--- src/rtl/decrypt_serial_if.sv ---
// decrypt_serial_if
//   Groups the byte-serial ciphertext handshake, the round-key fetch bus and
//   the plaintext result of decrypt_serial.
//   enable/in/in_ready : ciphertext byte strobe, byte and ready
//   key/key_round/key_idx : key-store read data and the address driving it
//   message/done/busy : plaintext, one-cycle completion pulse, activity flag
//   master : the side that feeds bytes and serves key bytes
//   slave  : the decrypt block itself
interface decrypt_serial_if;
  logic         enable;
  logic [7:0]   in;
  logic         in_ready;
  logic [7:0]   key;
  logic [3:0]   key_round;
  logic [3:0]   key_idx;
  logic [127:0] message;
  logic         done;
  logic         busy;

  modport master (
    output enable, in, key,
    input  in_ready, key_round, key_idx, message, done, busy
  );

  modport slave (
    input  enable, in, key,
    output in_ready, key_round, key_idx, message, done, busy
  );
endinterface

--- src/rtl/decrypt_serial.sv ---
// decrypt_serial
//   Byte-serial AES-128 inverse cipher. Sixteen ciphertext bytes are shifted
//   in (first byte = FIPS byte 0), then the inverse cipher runs one byte or
//   one column per cycle, reading round-key bytes from an external store.
//   Ports:
//     clock    : rising-edge clock
//     reset_n  : asynchronous active-low reset
//     bus      : decrypt_serial_if.slave (strobe/byte in, key fetch, result)
//   Build option:
//     DECRYPT_FUSED_SB_EN : merge InvSubBytes into the following AddRoundKey
//                           pass (222-cycle latency instead of 382).
//
//   state | meaning
//   ------+----------------------------------------------------------
//   IDLE  | waiting for the first ciphertext byte
//   LOAD  | shifting in ciphertext bytes 1..15
//   ARK   | AddRoundKey, one byte per cycle (fused with InvSubBytes
//         | for rounds 9..0 when DECRYPT_FUSED_SB_EN is defined)
//   ISR   | InvShiftRows, single-cycle permutation
//   ISB   | InvSubBytes, one byte per cycle (separate-pass build only)
//   IMC   | InvMixColumns, one column per cycle
//   DONE  | plaintext published, done pulse
module decrypt_serial (
  input  logic           clock,
  input  logic           reset_n,
  decrypt_serial_if.slave bus
);

  typedef enum logic [2:0] {
    IDLE,
    LOAD,
    ARK,
    ISR,
`ifndef DECRYPT_FUSED_SB_EN
    ISB,
`endif
    IMC,
    DONE
  } state_t;

  state_t       state;
  logic [127:0] st;
  logic [3:0]   cnt;
  logic [3:0]   rnd;
  logic [127:0] message_q;
  logic         done_q;
  logic         busy_q;
  logic         in_ready_q;

  function automatic logic [7:0] gf_xtime(input logic [7:0] a);
    return {a[6:0], 1'b0} ^ (a[7] ? 8'h1b : 8'h00);
  endfunction

  function automatic logic [7:0] gf_mul(input logic [7:0] a, input logic [7:0] b);
    logic [7:0] p;
    logic [7:0] aa;
    p  = 8'h00;
    aa = a;
    for (int i = 0; i < 8; i++) begin
      if (b[i]) p = p ^ aa;
      aa = gf_xtime(aa);
    end
    return p;
  endfunction

  // x^254 is the multiplicative inverse (and maps 0 to 0, as the S-box needs).
  function automatic logic [7:0] gf_inv(input logic [7:0] x);
    logic [7:0] r;
    r = x;
    for (int i = 0; i < 6; i++) r = gf_mul(gf_mul(r, r), x);
    return gf_mul(r, r);
  endfunction

  // Inverse affine transform followed by field inversion.
  function automatic logic [7:0] inv_sbox(input logic [7:0] x);
    logic [7:0] b;
    b = {x[6:0], x[7]} ^ {x[4:0], x[7:5]} ^ {x[1:0], x[7:2]} ^ 8'h05;
    return gf_inv(b);
  endfunction

  logic [7:0]   sb [16];
  logic [7:0]   nb [16];
  logic [127:0] st_nxt;
  logic [3:0]   col;
  logic [7:0]   a0, a1, a2, a3;

  always_comb begin
    for (int i = 0; i < 16; i++) sb[i] = st[127-8*i -: 8];
    for (int i = 0; i < 16; i++) nb[i] = sb[i];
    col = {cnt[1:0], 2'b00};
    a0  = sb[col];
    a1  = sb[col + 4'd1];
    a2  = sb[col + 4'd2];
    a3  = sb[col + 4'd3];
    case (state)
      ARK: begin
`ifdef DECRYPT_FUSED_SB_EN
        if (rnd == 4'd10) nb[cnt] = sb[cnt] ^ bus.key;
        else              nb[cnt] = inv_sbox(sb[cnt]) ^ bus.key;
`else
        nb[cnt] = sb[cnt] ^ bus.key;
`endif
      end
      ISR: begin
        // byte (row r, column c) moves to column (c + r) mod 4
        for (int r = 0; r < 4; r++)
          for (int c = 0; c < 4; c++)
            nb[r + 4*((c + r) % 4)] = sb[r + 4*c];
      end
`ifndef DECRYPT_FUSED_SB_EN
      ISB: nb[cnt] = inv_sbox(sb[cnt]);
`endif
      IMC: begin
        nb[col]        = gf_mul(a0, 8'h0e) ^ gf_mul(a1, 8'h0b) ^ gf_mul(a2, 8'h0d) ^ gf_mul(a3, 8'h09);
        nb[col + 4'd1] = gf_mul(a0, 8'h09) ^ gf_mul(a1, 8'h0e) ^ gf_mul(a2, 8'h0b) ^ gf_mul(a3, 8'h0d);
        nb[col + 4'd2] = gf_mul(a0, 8'h0d) ^ gf_mul(a1, 8'h09) ^ gf_mul(a2, 8'h0e) ^ gf_mul(a3, 8'h0b);
        nb[col + 4'd3] = gf_mul(a0, 8'h0b) ^ gf_mul(a1, 8'h0d) ^ gf_mul(a2, 8'h09) ^ gf_mul(a3, 8'h0e);
      end
      default: ;
    endcase
    st_nxt = '0;
    for (int i = 0; i < 16; i++) st_nxt[127-8*i -: 8] = nb[i];
  end

  always_ff @(posedge clock or negedge reset_n) begin
    if (!reset_n) begin
      state      <= IDLE;
      st         <= '0;
      cnt        <= 4'd0;
      rnd        <= 4'd0;
      message_q  <= '0;
      done_q     <= 1'b0;
      busy_q     <= 1'b0;
      in_ready_q <= 1'b1;
    end else begin
      done_q <= 1'b0;
      case (state)
        IDLE: begin
          if (bus.enable) begin
            st     <= {st[119:0], bus.in};
            cnt    <= 4'd1;
            busy_q <= 1'b1;
            state  <= LOAD;
          end
        end
        LOAD: begin
          if (bus.enable) begin
            st  <= {st[119:0], bus.in};
            cnt <= cnt + 4'd1;
            if (cnt == 4'd15) begin
              rnd        <= 4'd10;
              in_ready_q <= 1'b0;
              state      <= ARK;
            end
          end
        end
        ARK: begin
          st  <= st_nxt;
          cnt <= cnt + 4'd1;
          if (cnt == 4'd15) begin
            if (rnd == 4'd10) begin
              rnd   <= 4'd9;
              state <= ISR;
            end else if (rnd == 4'd0) begin
              // publish on the same edge that completes the last byte
              message_q <= st_nxt;
              done_q    <= 1'b1;
              state     <= DONE;
            end else begin
              state <= IMC;
            end
          end
        end
        ISR: begin
          st <= st_nxt;
`ifdef DECRYPT_FUSED_SB_EN
          state <= ARK;
`else
          state <= ISB;
`endif
        end
`ifndef DECRYPT_FUSED_SB_EN
        ISB: begin
          st  <= st_nxt;
          cnt <= cnt + 4'd1;
          if (cnt == 4'd15) state <= ARK;
        end
`endif
        IMC: begin
          st <= st_nxt;
          if (cnt == 4'd3) begin
            cnt   <= 4'd0;
            rnd   <= rnd - 4'd1;
            state <= ISR;
          end else begin
            cnt <= cnt + 4'd1;
          end
        end
        DONE: begin
          busy_q     <= 1'b0;
          in_ready_q <= 1'b1;
          state      <= IDLE;
        end
        default: state <= IDLE;
      endcase
    end
  end

  assign bus.in_ready  = in_ready_q;
  assign bus.key_round = rnd;
  assign bus.key_idx   = cnt;
  assign bus.message   = message_q;
  assign bus.done      = done_q;
  assign bus.busy      = busy_q;

endmodule
--- src/flat_wrapper.sv ---
// flat-port wrapper written by rule: the top's interface ports become plain ports
module decrypt_serial_flat 
  (clock, reset_n, bus_enable, bus_in, bus_key, bus_in_ready, bus_key_round, bus_key_idx, bus_message, bus_done, bus_busy);
  decrypt_serial_if bus_i ();
  input  logic clock;
  input  logic reset_n;
  input wire logic [$bits(bus_i.enable)-1:0] bus_enable;
  input wire logic [$bits(bus_i.in)-1:0] bus_in;
  input wire logic [$bits(bus_i.key)-1:0] bus_key;
  output wire logic [$bits(bus_i.in_ready)-1:0] bus_in_ready;
  output wire logic [$bits(bus_i.key_round)-1:0] bus_key_round;
  output wire logic [$bits(bus_i.key_idx)-1:0] bus_key_idx;
  output wire logic [$bits(bus_i.message)-1:0] bus_message;
  output wire logic [$bits(bus_i.done)-1:0] bus_done;
  output wire logic [$bits(bus_i.busy)-1:0] bus_busy;
  assign bus_i.enable = bus_enable;
  assign bus_i.in = bus_in;
  assign bus_i.key = bus_key;
  assign bus_in_ready = bus_i.in_ready;
  assign bus_key_round = bus_i.key_round;
  assign bus_key_idx = bus_i.key_idx;
  assign bus_message = bus_i.message;
  assign bus_done = bus_i.done;
  assign bus_busy = bus_i.busy;
  decrypt_serial u_core (.clock(clock), .reset_n(reset_n), .bus(bus_i));
endmodule
--- config.mk ---
export PLATFORM = ihp-sg13g2
export DESIGN_NAME = decrypt_serial_flat
export DESIGN_NICKNAME = d
export VERILOG_FILES = /design/src/rtl/decrypt_serial_if.sv /design/src/rtl/decrypt_serial.sv /design/src/flat_wrapper.sv
export SDC_FILE = /design/constraint.sdc
export NUM_CORES = 2
export LEC_CHECK = 0
export BUFFER_PORTS_ARGS = -buffer_cell sg13g2_buf_2
export CAP_MARGIN = 25
export CORE_UTILIZATION = 61
export DETAILED_ROUTE_END_ITERATION = 8
export PLACE_DENSITY = 0.79
export SLEW_MARGIN = 40
export SYNTH_ARGS = -nofsm -noshare
export SYNTH_HDL_FRONTEND = slang
export SYNTH_SLANG_ARGS = --single-unit
--- constraint.sdc ---
create_clock -name clock -period 16.6 [get_ports clock]
set_input_delay 4.98 -clock clock [delete_from_list [all_inputs] [get_ports clock]]
set_output_delay 4.98 -clock clock [all_outputs]
set_load 0.01 [all_outputs]
==> summary.md <==
| Metric | Value |
|---|---|
| Root Buffer | buf_16 |
| Mean post-synth cell area | 12.47 sq um |
| GP Congestion | 0.6348 |
| Core area | 103600 sq um |
| Post-Layout Cell Count | 5191 |
| # diodes | 0 |
| Worst-Margin Slew | 678.4 ps |
| Final antenna-violating net count | 0 |
| Largest net degree at the start of global routing | 9 |
| Vias in the first global route | 35640 |
| Crit path DAT | 15680 ps |
| Placed cells | 5094 |
| Worst-path clk slew | 30 ps |
| Fraction of layout cells with a size suffix above 1 | 0.04720 |
| Max Root-Sink Buffers | 3 |
| Critical Path Most Common Cell | xnor2_1 |
| CP max FO | 8 |
| Tcrit/Tclk final | 0.9371 |
| Mapped Nets | 5130 |
| Initial DRC count | 4004 |
| Final Hold Fails | 0 |
| CP Data Required Time | 16730 ps |
| Cell row count | 85 |
| Die W | 358.3 microns |
| Post-place instance area | 62430 sq um |
| Register area | 13230 sq um |
| Final setup viols | 0 |
| Mapped Area | 63740 sq um |
| Synth warn | 1 |
| Via/cell ratio | 7.510 |
| Design Area, Final | 65030 sq um |
| First-pass GRT wire length | 264800 microns |
| HP Class | reg -> reg |
| Tmin final | 15560 ps |
| Cells after Synth | 5111 |
| Max-slew violation count | 0 |
| Seq/Total Area, Yosys | 0.2075 |
| Synth cell types | 40 |
| Die Ht | 358.3 microns |
| Num CTS Buffers | 43 |
| Status | finished clean |
| DR WL/cell | 34.63 microns |
| CTS tree | done |
| Fin nets | 5205 |
| Worst-Skew Late Latency | 290 ps |
| Initial core utilization | 0.6150 |
| Slew HR | 0.7294 |
| IO Pins | 158 |
| Tot GR Track Use | 0.1759 |
| H-tree depth | 3 |
| CP Class | reg -> reg |
| Filler cells | 5588 |
| DRT Metal2 WL | 73520 microns |
| Multi-input logic area | 42770 sq um |
| Slowest library cell on the worst path | xnor2_1 |
| Die area | 128300 sq um |
| Post-CTS Hold Fix Bufs | 0 |
| Area grow syn2layout | 2.021% |
| WL Metal4 | 22290 microns |
| Via count | 38980 |
| PortBufs | 157 |
| Unrepaired setup endpoints after global routing | no |
| DRT Pass-1 Iters | 5 |
| Commonest non-fill, non-tap cell in the layout | o21ai_1 |
| Launching element type of the critical path | flop |
| Fmax | 64.28 MHz |
| CTS sink count | 270 |
| Total wire length | 179800 microns |
| CP peak stage delay | 450 ps |
| Commonest non-fill, non-tap cells in the layout | o21ai_1, buf_1, xnor2_1 |
| Tapcell Cnt | 0 |
| Initial antenna violation count | 0 |
| DRC | 0 |
| Post-route setup TNS | 0 ps |
| WL Metal3 | 80190 microns |
| Max-cap violations | 0 |
| CP endpoint kind | flop |
| Number of synthesized register bits | 270 |
| Grt ovf | 0 |
| Post-DP HPWL | 143000 microns |
| Max-fanout violation count | 0 |
| Clock Skew | 18.66 ps |
-- path summary, 6_finish.rpt --
kind / start / slack (ps) / endpoint / depth (start not counted)
min reg2reg: u_core.bus.message[3] / 280 / u_core.bus.message[3] / 2
min: u_core.bus.message[3] / 280 / u_core.bus.message[3] / 2
max in group asynchronous: reset_n / 10260 / u_core.bus.message[78] / 7
min in group asynchronous: reset_n / 4960 / u_core.bus.message[105] / 1
max: u_core.bus.key_idx[0] / 1040 / u_core.sb[75] / 74
max reg2reg: u_core.bus.key_idx[0] / 1040 / u_core.sb[75] / 74
-- per-stage QoR --
step / hold WS [ps] / setup WS, ps / util
final: 278.1 / 1044 / 0.6275
after global routing: 290.2 / 48.08 / 0.6275
after CTS: 281.8 / 948.5 / 0.6239
after detailed placement: 275.3 / 1061 / 0.6024
after global placement: 271.5 / 1482 / 0.6024
after floorplan: 287.5 / 5997 / -
-- kinds of logic after synthesis --
| group | after synthesis | synth area share |
|---|---|---|
| buf+inv | 903 | 0.1218 |
| mux | 151 | 0.06371 |
| compound gates | 1448 | 0.2300 |
| xor+xnor | 774 | 0.1763 |
| flops | 270 | 0.2075 |
| simple gates | 1565 | 0.2007 |
-- synthesized netlist by cell type --
cell type,number,area share
buf_1,474,0.054
nand2_1,490,0.056
and3_2,4,0.00080
a21o_1,63,0.013
and3_1,17,0.0034
a22oi_1,198,0.034
buf_2,175,0.025
mux2_1,83,0.024
nor3_1,76,0.011
nor2_1,522,0.059
dfrbpq_1,270,0.21
xor2_1,160,0.036
nor2b_1,16,0.0023
or4_1,6,0.0014
mux2_2,2,0.00063
a21oi_1,336,0.048
inv_1,148,0.013
nand3b_1,12,0.0024
nor4_2,6,0.0020
a21o_2,1,0.00023
a21oi_2,4,0.00091
inv_2,2,0.00023
buf_4,69,0.016
or2_1,53,0.0075
xnor2_1,614,0.14
nand2_2,4,0.00068
and4_1,6,0.0014
buf_8,31,0.011
and2_1,83,0.012
nand2b_1,54,0.0077
nor2_2,2,0.00034
nand4_1,16,0.0027
nand3_1,141,0.020
nor4_1,42,0.0072
and2_2,1,0.00017
mux4_1,66,0.039
or3_1,14,0.0028
a221oi_1,168,0.038
o21ai_1,678,0.097
buf_16,4,0.0028
-- registers in the layout, summed over array words and instances, names as in the netlist --
name	cells
u_core.bus.key_idx	4
u_core.bus.in_ready	1
u_core.sb	128
u_core.bus.key_round	4
u_core.state	3
u_core.bus.done	1
u_core.bus.busy	1
u_core.bus.message	128
-- critical path, delay by kind of cell (launching register included) --
family / cells / cell delay (ps)
mux: 2 / 420
simple gates: 15 / 2290
buf+inv: 12 / 2690
xor+xnor: 29 / 7420
flops: 1 / 300
compound gates: 16 / 2220
-- metal layers --
layer / share of wire / GRT usage
Metal4: 0.12 / 0.02421
Metal2: 0.41 / 0.3942
Metal3: 0.45 / 0.2860
Metal5: 0.021 / 0.009255
-- cell type report --
class | instances | area share
multi-input combinational | 3938 | 0.6577
timing repair buffer | 783 | 0.09205
clock inverter | 1 | 0.0001116
inverter | 150 | 0.01261
sequential | 270 | 0.2034
clock buffer | 49 | 0.03418
-- repair_timing --
action / 4_1_cts / 5_1_grt
gates resized for setup: 0 / 2
endpoints found under the setup margin: 0 / 68
setup buffers: 0 / 47
Power is not shown: default switching activity piles up to over one toggle a cycle in this logic, so the estimate is an artifact.
